[src/rtl/cla_seq_pkg.sv]
// Shared definitions for the byte-serial add/subtract sequencer: state encoding,
// datapath slice width and the byte-count helper.
package cla_seq_pkg;

    typedef enum logic [1:0] {
        StIdle = 2'd0,
        StRun  = 2'd1,
        StDone = 2'd2
    } state_e;

    localparam int unsigned BYTE_W = 8;

    function automatic int unsigned nbyte(input int unsigned width);
        return width / BYTE_W;
    endfunction

endpackage

[src/rtl/cla_seq_32bit_if.sv]
// Request/result bundle for cla_seq_32bit. The ovf signal exists only when
// CLA_SEQ_OVF_EN is defined.
interface cla_seq_32bit_if #(
    parameter int unsigned WIDTH = 32
);
    logic             start;
    logic             op_sub;
    logic             ci;
    logic [WIDTH-1:0] a;
    logic [WIDTH-1:0] b;
    logic             busy;
    logic             done;
    logic [WIDTH-1:0] s;
    logic             co;
`ifdef CLA_SEQ_OVF_EN
    logic             ovf;
`endif

    modport master (
        output start, op_sub, ci, a, b,
`ifdef CLA_SEQ_OVF_EN
        input  ovf,
`endif
        input  busy, done, s, co
    );

    modport slave (
        input  start, op_sub, ci, a, b,
`ifdef CLA_SEQ_OVF_EN
        output ovf,
`endif
        output busy, done, s, co
    );

endinterface

[src/rtl/cla_8bit.sv]
// 8-bit carry-lookahead adder: every carry is a flat sum-of-products of the
// generate/propagate terms and the carry-in, not a ripple chain.
module cla_8bit (
    input  logic [7:0] a_i,
    input  logic [7:0] b_i,
    input  logic       ci_i,
    output logic [7:0] s_o,
    output logic       co_o
);

    logic [7:0] g;
    logic [7:0] p;
    logic [8:0] c;

    assign g = a_i & b_i;
    assign p = a_i ^ b_i;

    always_comb begin
        logic acc;
        logic pp;
        c    = '0;
        c[0] = ci_i;
        for (int i = 0; i < 8; i++) begin
            acc = g[i];
            pp  = p[i];
            for (int j = i - 1; j >= 0; j--) begin
                acc = acc | (pp & g[j]);
                pp  = pp & p[j];
            end
            c[i+1] = acc | (pp & ci_i);
        end
    end

    assign s_o  = p ^ c[7:0];
    assign co_o = c[8];

endmodule

[src/rtl/cla_seq_32bit.sv]
// Byte-serial WIDTH-bit add/subtract sequencer sharing one cla_8bit across NBYTE
// cycles, LSB byte first. Define CLA_SEQ_OVF_EN to add the signed-overflow flag.
module cla_seq_32bit
    import cla_seq_pkg::*;
#(
    parameter int unsigned WIDTH = 32
) (
    input  logic           clk,
    input  logic           reset_n,
    cla_seq_32bit_if.slave bus
);

    localparam int unsigned NBYTE = nbyte(WIDTH);
    localparam int unsigned IdxW  = (NBYTE > 1) ? $clog2(NBYTE) : 1;
    localparam logic [IdxW-1:0] LastIdx = IdxW'(NBYTE - 1);

    state_e            state_q, state_d;
    logic [IdxW-1:0]   idx_q, idx_d;
    logic              carry_q, carry_d;
    logic [WIDTH-1:0]  a_q, a_d;
    logic [WIDTH-1:0]  b_q, b_d;
    logic [WIDTH-1:0]  s_q, s_d;
    logic              co_q, co_d;
    logic              busy_q, busy_d;
    logic              done_q, done_d;
`ifdef CLA_SEQ_OVF_EN
    logic              ovf_q, ovf_d;
`endif

    logic [BYTE_W-1:0] byte_a;
    logic [BYTE_W-1:0] byte_b;
    logic [BYTE_W-1:0] byte_s;
    logic              byte_co;

    assign byte_a = a_q[idx_q*BYTE_W +: BYTE_W];
    assign byte_b = b_q[idx_q*BYTE_W +: BYTE_W];

    cla_8bit u_cla (
        .a_i  (byte_a),
        .b_i  (byte_b),
        .ci_i (carry_q),
        .s_o  (byte_s),
        .co_o (byte_co)
    );

    always_comb begin
        state_d = state_q;
        idx_d   = idx_q;
        carry_d = carry_q;
        a_d     = a_q;
        b_d     = b_q;
        s_d     = s_q;
        co_d    = co_q;
        busy_d  = busy_q;
        done_d  = 1'b0;
`ifdef CLA_SEQ_OVF_EN
        ovf_d   = ovf_q;
`endif
        unique case (state_q)
            StIdle, StDone: begin
                if (bus.start) begin
                    // Subtraction is a + ~b + 1, so invert b and force the carry-in.
                    a_d     = bus.a;
                    b_d     = bus.op_sub ? ~bus.b : bus.b;
                    carry_d = bus.op_sub ? 1'b1 : bus.ci;
                    idx_d   = '0;
                    busy_d  = 1'b1;
                    state_d = StRun;
                end else begin
                    state_d = StIdle;
                end
            end
            StRun: begin
                s_d[idx_q*BYTE_W +: BYTE_W] = byte_s;
                carry_d = byte_co;
                idx_d   = idx_q + 1'b1;
                if (idx_q == LastIdx) begin
                    co_d    = byte_co;
                    idx_d   = '0;
                    busy_d  = 1'b0;
                    done_d  = 1'b1;
                    state_d = StDone;
`ifdef CLA_SEQ_OVF_EN
                    ovf_d   = (a_q[WIDTH-1] ~^ b_q[WIDTH-1]) & (byte_s[BYTE_W-1] ^ a_q[WIDTH-1]);
`endif
                end
            end
            default: begin
                state_d = StIdle;
                busy_d  = 1'b0;
            end
        endcase
    end

    always_ff @(posedge clk) begin
        if (!reset_n) begin
            state_q <= StIdle;
            idx_q   <= '0;
            carry_q <= 1'b0;
            a_q     <= '0;
            b_q     <= '0;
            s_q     <= '0;
            co_q    <= 1'b0;
            busy_q  <= 1'b0;
            done_q  <= 1'b0;
`ifdef CLA_SEQ_OVF_EN
            ovf_q   <= 1'b0;
`endif
        end else begin
            state_q <= state_d;
            idx_q   <= idx_d;
            carry_q <= carry_d;
            a_q     <= a_d;
            b_q     <= b_d;
            s_q     <= s_d;
            co_q    <= co_d;
            busy_q  <= busy_d;
            done_q  <= done_d;
`ifdef CLA_SEQ_OVF_EN
            ovf_q   <= ovf_d;
`endif
        end
    end

    assign bus.busy = busy_q;
    assign bus.done = done_q;
    assign bus.s    = s_q;
    assign bus.co   = co_q;
`ifdef CLA_SEQ_OVF_EN
    assign bus.ovf  = ovf_q;
`endif

endmodule

[src/flat_wrapper.sv]
// flat-port wrapper written by rule: the top's interface ports become plain ports
module cla_seq_32bit_flat import cla_seq_pkg::*;
#(
    parameter int unsigned WIDTH = 32
)
  (clk, reset_n, bus_start, bus_op_sub, bus_ci, bus_a, bus_b, bus_busy, bus_done, bus_s, bus_co);
  cla_seq_32bit_if #(.WIDTH(WIDTH)) bus_i ();
  input  logic clk;
  input  logic reset_n;
  input wire logic [$bits(bus_i.start)-1:0] bus_start;
  input wire logic [$bits(bus_i.op_sub)-1:0] bus_op_sub;
  input wire logic [$bits(bus_i.ci)-1:0] bus_ci;
  input wire logic [$bits(bus_i.a)-1:0] bus_a;
  input wire logic [$bits(bus_i.b)-1:0] bus_b;
  output wire logic [$bits(bus_i.busy)-1:0] bus_busy;
  output wire logic [$bits(bus_i.done)-1:0] bus_done;
  output wire logic [$bits(bus_i.s)-1:0] bus_s;
  output wire logic [$bits(bus_i.co)-1:0] bus_co;
  assign bus_i.start = bus_start;
  assign bus_i.op_sub = bus_op_sub;
  assign bus_i.ci = bus_ci;
  assign bus_i.a = bus_a;
  assign bus_i.b = bus_b;
  assign bus_busy = bus_i.busy;
  assign bus_done = bus_i.done;
  assign bus_s = bus_i.s;
  assign bus_co = bus_i.co;
  cla_seq_32bit #(.WIDTH(WIDTH)) u_core (.clk(clk), .reset_n(reset_n), .bus(bus_i));
endmodule
[config.mk]
export PLATFORM = ihp-sg13g2
export DESIGN_NAME = cla_seq_32bit_flat
export DESIGN_NICKNAME = d
export VERILOG_FILES = /design/src/rtl/cla_seq_pkg.sv /design/src/rtl/cla_seq_32bit_if.sv /design/src/rtl/cla_8bit.sv /design/src/rtl/cla_seq_32bit.sv /design/src/flat_wrapper.sv
export SDC_FILE = /design/constraint.sdc
export NUM_CORES = 1
export LEC_CHECK = 0
export ABC_AREA = 1
export BUFFER_PORTS_ARGS = -buffer_cell sg13g2_buf_2
export CORE_ASPECT_RATIO = 1.5
export CORE_MARGIN = 25
export CORE_UTILIZATION = 31
export CTS_CLUSTER_SIZE = 4
export DETAILED_ROUTE_END_ITERATION = 12
export PLACE_DENSITY_LB_ADDON = 0.25
export SLEW_MARGIN = 25
export SYNTH_ARGS = -nofsm -noshare
export SYNTH_HDL_FRONTEND = slang
export SYNTH_SLANG_ARGS = --single-unit
[constraint.sdc]
create_clock -name clk -period 1.9 [get_ports clk]
set_input_delay 0.38 -clock clk [delete_from_list [all_inputs] [get_ports clk]]
set_output_delay 0.38 -clock clk [all_outputs]
set_load 0.05 [all_outputs]
==> impl_metrics.yaml, run 1 <==
outcome:
  outcome: "finished with violations"
  failed_checks: "max-fanout violations"
power:
  power_frac_comb_pct: 10.3
  clockPowerShare_pct: 33.5
  p_switching_mw: 1.083
  internal_power_mw: 4.621
  vdd_ir_drop_max_mv: 4.081
  leakage_nw: 1135
  p_per_area_nw_per_um2: 474.5
  power_frac_seq_pct: 56.2
  swShare_pct: 18.98
logic_synthesis:
  synth-seq-cells: 104
  synth_cells: 575
  synth-seq-area-share_pct: 54.39
  syn_area_um2: 9368
  yosysUniqueCellTypes: 28
  syn_area_per_cell_um2: 16.29
  yosys_warnings: 1
global_routing:
  antenna_found_initial: 0
  grt_overflow: 0
  grt_usage_pct: 5.599
  grt_pass1_wl_um: 31020
  grt_pass1_vias: 4759
  grt_max_degree: 17
setup_path:
  crit_path_top_delay_cell: "dfrbpq_1"
  cp-end-kind: "flip-flop"
  critPathMaxFanout: 8
  crit_arrival_ps: 1920
  critPathLaunchType: "flip-flop"
  crit_path_frequent_cell: "nand2_2"
  crit_chain: "nor2_2 > buf_1 > a22oi_1 > a21oi_1 > nor2_1 > o21ai_1 > nand2_2 > nand2_2 > nand2_2 > nand2_2 > nand2_2 > nand2_2 > nand2_2 > nand2_1 > nand2_1 > nand2_2 > a21oi_2"
  crit_required_ps: 2080
  slowest_delay_ps: 300
  crit_type: "reg2reg"
  rr_worst_depth: 17
clock_network:
  clockBufferDepth: 2
  cts.htree.levels: 4
  clockRootBuffer: "buf_8"
  path_clk_slew_ps: 30
  postCtsHoldBufs: 0
  cts.sinks: 104
  cts_inserted_buffers: 17
  clk_latency_ps: 300
  cts_tree: "built"
sta:
  hold_viol: 0
  fin_crit_sh_pct: 91.45
  slew_headroom_pct: 85.10
  fin_tns_setup_ps: 0
  drv_fanout: 1
  final_max_slew_viol_count: 0
  setup_ws_ps: 162.4
  setup_viol: 0
  rsz0062_at_grt: "false"
  finalCriticalPeriod_ps: 1738
  max_freq_ghz: 0.5755
  finClkSkew_ps: 3.661
  tightest_slew_ps: 373.6
  hold-worst-slack_ps: 261.7
detailed_routing:
  routedWlPerCell_um: 24.65
  routed_via_density: 5.361
  top_layer_used: "Metal4"
  drc: 0
  vias: 4466
  first_iter_violations: 209
  dr.pass1.iters: 4
  antenna_left: 0
  drt_wl_total_um: 20540
  dr_wl_metal4_um: 223
  metal2_length_um: 10480
  routed-wl-metal3_um: 9837
floorplan:
  initial_core_util_pct: 31.93
  dieWidth_um: 191.9
  die_h_um: 262.9
  core_area_um2: 29340
  nWellTaps: 0
  die_area_um2: 50460
  pin_count: 104
  std_cell_rows: 55
finish:
  mostFrequentLayoutCells: "116 x buf_2, 104 x dfrbpq_1, 104 x tiehi"
  design_area_um2: 12020
  num_antenna_cells: 0
  final_common_cell: "buf_2"
  final_nets: 896
  final_core_util_pct: 40.98
  areaGrowthSynthToFinish_pct: 28.36
  layout-drive-gt1-share_pct: 19.21
placed_design:
  place_ws_ps: 163.6
  globalplace.congestion: 0.5339
  io_buffer_count: 103
  hpwl_um: 16930
  dpl_cell_area_um2: 11220
job:
  drv_cap: 0
min_path:
  hold_path_class: "reg2reg"
  min_path_cells: 1
-- worst paths after layout --
| kind | from | to | slack, ps |
|---|---|---|---|
| setup / recovery | u_core.idx_q[0]$_SDFFE_PN0P_ | u_core.bus.s[31]$_SDFFE_PN0P_ | 160 |
| hold / removal | u_core.state_q[0]$_SDFFE_PN0P_ | u_core.bus.busy$_SDFFE_PN0P_ | 260 |
| setup reg to reg | u_core.idx_q[0]$_SDFFE_PN0P_ | u_core.bus.s[31]$_SDFFE_PN0P_ | 160 |
| hold reg to reg | u_core.state_q[0]$_SDFFE_PN0P_ | u_core.bus.busy$_SDFFE_PN0P_ | 260 |
-- layer usage --
| metal | vias up | GRT usage, % |
|---|---|---|
| Metal1 | 2437 | - |
| Metal2 | 1977 | 13.19 |
| Metal3 | 52 | 9.543 |
| Metal4 | 0 | 0 |
| Metal5 | - | 0 |
-- final cells by class --
cell class,count,area [µm²]
clock buffer,17,749.3
sequential,104,5095
fill,1885,17310
clock inverter,8,43.55
timing repair buffer,170,1444
inverter,50,286.7
multi-input combinational,380,3651
tie,104,754.8
-- power by group through the flow --
stage	Combinational [mW]	Clock (mW)	Sequential (mW)
global route	0.659	2.03	3.22
CTS	0.587	1.96	3.21
detailed placement	0.585	0	3.23
global placement	0.582	0	3.23
floorplan	0.348	0	3.25
finish	0.588	1.91	3.20
-- sequential cells by signal, summed over array words and instances, names as in the netlist --
name	cells
u_core.bus.co	1
u_core.a_q	32
u_core.bus.busy	1
u_core.bus.done	1
u_core.bus.s	32
u_core.carry_q	1
u_core.b_q	32
u_core.state_q	2
u_core.idx_q	2
-- Yosys cell counts, drive strengths merged --
library cell,n,area share (%)
dfrbpq,104,54
nand4,2,0.23
o21ai,103,10
or2,1,0.097
and2,2,0.19
nor2b,8,0.89
xnor2,38,5.9
buf,40,3.5
nand3,11,1.1
nand2,61,5.1
nor3,3,0.37
nor2,23,1.9
a221oi,1,0.15
nand2b,2,0.19
xor2,1,0.15
a22oi,21,2.4
a21oi,103,10
tiehi,1,0.077
inv,50,3.0
-- through the flow --
stage,instances,power [mW]
finish,833,5.705
floorplan,678,3.598
CTS,832,5.756
global placement,807,3.815
detailed placement,807,3.818
global route,833,5.910
-- critical path: cells and delay by family (launching register included) --
family          cells  cell delay, ps
compound gates      4             450
simple gates       12             720
flops               1             300
buf+inv             1             160
-- cells by family (layout without fill, tap and decap cells) --
group                     after synthesis  count (layout)  synth area share, %
AOI/OAI and AO/OA                     228             228                22.83
and+or+nand+nor                       113             113                10.09
DFF                                   104             104                54.39
buffers and inverters                  90             245                6.567
xor gates and xnor gates               39              39                6.044
other                                   1             104              0.07748
-- repair_timing --
item / 4_1_cts / 5_1_grt
setup buffers: 0 / 1
setup endpoints to repair: 0 / 6
gates resized for setup: 0 / 1
Power figures use the tool's default switching activity.
==> run 2, diff against run 1 <==
Settings changed: BUFFER_PORTS_ARGS -buffer_cell sg13g2_buf_2 to -buffer_cell sg13g2_buf_4.
==> run 2 against run 1 <==
The run still ends with max-fanout violations unresolved. Sequential cell count stayed put. Setup slack better by 5.2 ps. Via count decreased by 0.11%. Combinational power up 7.0%. Critical path depth rose by 1. Non-clock buffer count is 2 lower.
==> impl_metrics.yaml, run 2 (synthesis results as in run 1) <==
floorplan:
  nWellTaps: 0
  pin_count: 104
  die_h_um: 262.9
  die_area_um2: 50460
  dieWidth_um: 191.9
  initial_core_util_pct: 31.93
  core_area_um2: 29340
  std_cell_rows: 55
sta:
  rsz0062_at_grt: "false"
  finalCriticalPeriod_ps: 1732
  max_freq_ghz: 0.5772
  slew_headroom_pct: 83.45
  tightest_slew_ps: 414.9
  hold_viol: 0
  setup_viol: 0
  finClkSkew_ps: 12.30
  fin_tns_setup_ps: 0
  final_max_slew_viol_count: 0
  fin_crit_sh_pct: 91.18
  drv_fanout: 1
clock_network:
  clockBufferDepth: 2
  cts.htree.levels: 4
  path_clk_slew_ps: 30
  cts_tree: "built"
  clk_latency_ps: 310
  clockRootBuffer: "buf_8"
  cts_inserted_buffers: 17
  postCtsHoldBufs: 0
  post-cts-setup-buffer-count: 0
  cts.sinks: 104
setup_path:
  rr_worst_depth: 18
  cp-end-kind: "flip-flop"
  crit_type: "reg2reg"
  crit_required_ps: 2080
  critPathMaxFanout: 8
  crit_arrival_ps: 1910
  critPathLaunchType: "flip-flop"
power:
  vdd_ir_drop_max_mv: 6.174
  p_per_area_nw_per_um2: 457.7
  leakage_nw: 1119
  power_mw: 5.756
finish:
  final_core_util_pct: 42.86
  num_antenna_cells: 0
  mostFrequentLayoutCells: "104 x dfrbpq_1, 104 x tiehi, 103 x o21ai_1, 103 x buf_4, 98 x a21oi_1"
  areaGrowthSynthToFinish_pct: 34.22
  layout.cells.non_filler: 831
  final_nets: 894
  layout-drive-gt1-share_pct: 18.53
global_routing:
  grt_pass1_wl_um: 31330
  grt_overflow: 0
  grt_pass1_vias: 4722
  grt_max_degree: 17
  grt_usage_pct: 5.615
  antenna_found_initial: 0
detailed_routing:
  antenna_left: 0
  routedWlPerCell_um: 24.92
  dr.pass1.iters: 4
  first_iter_violations: 191
  drt_wl_total_um: 20710
  routed_via_density: 5.368
  drc: 0
  vias: 4461
outcome:
  failed_checks: "max-fanout violations"
  outcome: "finished with violations"
placed_design:
  dp_cells: 806
  globalplace.congestion: 0.5273
  io_buffer_count: 103
  hpwl_um: 17050
min_path:
  hold_path_class: "reg2reg"
  min_path_cells: 1
job:
  drv_cap: 0
==> run 2: power breakdown <==
part,total (mW),internal [mW],switching (mW)
registers,3.21,3.14,0.0630
clock network,1.92,1.27,0.647
logic,0.629,0.246,0.383
total,5.76,4.66,1.09
==> run 2: metal layers <==
layer	global-route usage, %	up-vias	share of wire (%)	wire (µm)
Metal5	0	-	0	0
Metal4	0	0	1.2	249
Metal3	9.480	41	47	9758
Metal2	13.34	1991	52	10700
Metal1	-	2429	-	-
==> run 2: final cells by class <==
cell class / instances / area, µm²
Multi-Input combinational cell: 380 / 3651
Timing Repair Buffer: 168 / 1994
Fill cell: 1831 / 16770
Clock buffer: 17 / 749.3
Inverter: 50 / 286.7
Sequential cell: 104 / 5095
Clock inverter: 8 / 43.55
Tie cell: 104 / 754.8
==> run 2: final timing paths <==
check,startpoint,end,slack [ps]
min reg2reg,u_core.state_q[0]$_SDFFE_PN0P_,u_core.bus.busy$_SDFFE_PN0P_,260
min,u_core.state_q[0]$_SDFFE_PN0P_,u_core.bus.busy$_SDFFE_PN0P_,260
max reg2reg,u_core.idx_q[1]$_SDFFE_PN0P_,u_core.bus.s[31]$_SDFFE_PN0P_,170
max,u_core.idx_q[1]$_SDFFE_PN0P_,u_core.bus.s[31]$_SDFFE_PN0P_,170
==> run 2: stage by stage <==
stage / area, µm² / setup slack [ps] / hold WS (ps)
CTS: 12570 / 155.4 / 256.6
floorplan: 10120 / 486.6 / 247.2
detailed placement: 11780 / 170.4 / 258.2
global route: 12570 / 1.061 / 246.4
global placement: 11780 / 189.2 / 252.3
finish: 12570 / 167.6 / 262.9
==> run 2: worst max-delay path, cell delays in order (launching register included) <==
cell and delay (ps):
dfrbpq_1 290, nor2_2 120, buf_2 130, nand2_1 40, nand2_1 60, nor3_2 100
nor2b_2 160, o21ai_1 90, nand2_2 50, nand2_2 60, nand2_2 40, nand2_2 60
nand2_2 40, nand2_2 60, nand2_2 40, nand2_1 50, nand2_1 50, nand2_2 100
a21oi_2 70
==> run 2: what timing repair did <==
| item | 4_1_cts | 5_1_grt |
|---|---|---|
| setup endpoints to repair | 0 | 4 |
| resized for setup | 0 | 1 |
| endpoints found under the hold margin | 0 | 0 |
==> run 3, diff against run 2 <==
Settings changed: CORE_UTILIZATION 31 to 56.
==> run 3 against run 2 <==
The run still ends with max-fanout violations unresolved. Routed wire length increased by 1.9%. Maximum frequency decreased by 1.7%. Final area decreased by 0.22%. Worst hold slack improved by 15 ps. Register-to-register slack got worse by 30 ps. Non-clock buffer count decreased by 3. Critical endpoint is now u_core.bus.s[30]$_SDFFE_PN0P_.
==> impl_metrics.yaml, run 3 (synthesis results as in run 1) <==
global_routing:
  grt_overflow: 0
  grt_usage_pct: 9.099
  grt_max_degree: 17
  grt_pass1_vias: 4717
  antenna_found_initial: 0
  grt_pass1_wl_um: 32270
finish:
  final_nets: 891
  areaGrowthSynthToFinish_pct: 33.93
  num_antenna_cells: 0
  final_common_cell: "tiehi"
  design_area_um2: 12550
  mostFrequentLayoutCells: "104 x tiehi, 103 x o21ai_1, 103 x buf_4, 103 x dfrbpq_1, 98 x a21oi_1"
  layout-drive-gt1-share_pct: 18.24
setup_path:
  reg2reg_from: "u_core.idx_q[1]$_SDFFE_PN0P_"
  critPathMaxFanout: 7
  crit_path_frequent_cell: "nand2_2"
  slowest_delay_ps: 250
  rr_worst_depth: 15
  crit_type: "reg2reg"
  crit_path_top_delay_cell: "dfrbpq_1"
  critPathLaunchType: "flip-flop"
  regToRegEndpoint: "u_core.bus.s[30]$_SDFFE_PN0P_"
  cp-end-kind: "flip-flop"
  crit_arrival_ps: 1920
  r2r_slack_ps: 140
  crit_chain: "nor2_2 > buf_1 > a22oi_1 > nand2_1 > nor2b_2 > o21ai_1 > nand2_2 > nand2_2 > nand2_2 > nand2_2 > nand2_2 > nand2_2 > xnor2_1 > buf_2 > a21oi_1"
  crit_required_ps: 2060
clock_network:
  cts.htree.levels: 4
  clockBufferDepth: 2
  cts.sinks: 104
  path_clk_slew_ps: 30
  cts_inserted_buffers: 17
  cts_tree: "built"
  clk_latency_ps: 300
  postCtsHoldBufs: 0
  clockRootBuffer: "buf_8"
power:
  leakage_nw: 328.1
  internal_power_mw: 4.660
  clockPowerShare_pct: 33.0
  vdd_ir_drop_max_mv: 6.721
  power_frac_seq_pct: 55.8
  p_per_area_nw_per_um2: 458.2
  power_frac_comb_pct: 11.2
  power_mw: 5.749
  p_switching_mw: 1.089
  swShare_pct: 18.94
sta:
  max_freq_ghz: 0.5672
  fin_crit_sh_pct: 92.79
  drv_fanout: 1
  setup_viol: 0
  finalCriticalPeriod_ps: 1763
  slew_headroom_pct: 84.45
  tightest_slew_ps: 389.9
  fin_tns_setup_ps: 0
  final_max_slew_viol_count: 0
  hold_viol: 0
  hold-worst-slack_ps: 277.6
  finClkSkew_ps: 7.485
  rsz0062_at_grt: "false"
outcome:
  outcome: "finished with violations"
  failed_checks: "max-fanout violations"
detailed_routing:
  antenna_left: 0
  first_iter_violations: 258
  routedWlPerCell_um: 25.50
  dr.pass1.iters: 7
  routed_via_density: 5.673
  drc: 0
  drt_wl_total_um: 21110
  vias: 4697
min_path:
  hold_path_class: "reg2reg"
  worstHoldEndpoint: "u_core.bus.busy$_SDFFE_PN0P_"
  min_path_cells: 1
  hp-start: "u_core.state_q[0]$_SDFFE_PN0P_"
placed_design:
  globalplace.congestion: 0.5733
  dpl_cell_area_um2: 11740
  hpwl_um: 17040
  io_buffer_count: 103
floorplan:
  core_area_um2: 16290
  dieWidth_um: 155.6
  initial_core_util_pct: 57.50
  nWellTaps: 0
  std_cell_rows: 41
  pin_count: 104
  die_h_um: 208.4
  die_area_um2: 32430
job:
  drv_cap: 0
[run 3: changes by cell type in the layout (fill, tap and decap cells not counted)]
cell and delta:
dfrbpq_2 +1, buf_2 -3, inv_2 -1, dfrbpq_1 -1
inv_1 +1
[run 3: routing by layer]
layer / wire length (µm) / track usage [%] / vias to the layer above
Metal1: - / - / 2429
Metal2: 11370 / 24.40 / 2089
Metal3: 8374 / 12.75 / 179
Metal4: 1367 / 0.7579 / 0
Metal5: 0 / 0 / -
[run 3: power groups by stage]
stage               Clock, mW  Combinational [mW]  Sequential [mW]
finish                   1.90               0.642             3.21
global route             2.00               0.708             3.22
CTS                      1.92               0.631             3.21
detailed placement          0               0.622             3.23
global placement            0               0.602             3.23
floorplan                   0               0.348             3.25
[run 3: cell type report]
type                            count  area [µm²]
Inverter                           50       284.9
Fill cell                         690        3745
Clock buffer                       17       749.3
Multi-Input combinational cell    380        3651
Timing Repair Buffer              165        1967
Sequential cell                   104        5097
Tie cell                          104       754.8
Clock inverter                      8       43.55
[run 3: what timing repair did]
item | CTS | global route
setup buffers | 0 | 1
gates resized for setup | 0 | 1
setup endpoints to repair | 0 | 7
[run 3: through the flow]
stage / utilization (%) / instances / worst slack, ps
3_5_place_dp: 72.08 / 802 / 87.09
5_1_grt: 77.01 / 828 / 8.152
2_1_floorplan: - / 678 / 486.6
4_1_cts: 76.95 / 827 / 116.9
6_report: 77.01 / 828 / 137.1
3_3_place_gp: 72.08 / 802 / 192.8
[run 3: worst max-delay path by stage]
| stage | startpoint | slack, ps | cells past startpoint | to |
|---|---|---|---|---|
| 6_report | u_core.idx_q[1]$_SDFFE_PN0P_ | 140 | 15 | u_core.bus.s[30]$_SDFFE_PN0P_ |
| 5_1_grt | u_core.idx_q[1]$_SDFFE_PN0P_ | 8 | 17 | u_core.bus.s[31]$_SDFFE_PN0P_ |
| 4_1_cts | u_core.idx_q[0]$_SDFFE_PN0P_ | 120 | 14 | u_core.bus.s[30]$_SDFFE_PN0P_ |
| 3_5_place_dp | u_core.idx_q[0]$_SDFFE_PN0P_ | 90 | 14 | u_core.bus.s[30]$_SDFFE_PN0P_ |
| 3_3_place_gp | u_core.idx_q[0]$_SDFFE_PN0P_ | 190 | 14 | u_core.bus.s[30]$_SDFFE_PN0P_ |
| 2_1_floorplan | u_core.idx_q[1]$_SDFFE_PN0P_ | 490 | 19 | u_core.bus.s[15]$_SDFFE_PN0P_ |
[run 3: critical path, delay by kind of cell (launching register included)]
| kind | cells | cell delay [ps] |
|---|---|---|
| DFF | 1 | 250 |
| and+or+nand+nor | 9 | 650 |
| buffers and inverters | 2 | 310 |
| xor gates and xnor gates | 1 | 90 |
| AOI/OAI and AO/OA | 3 | 330 |
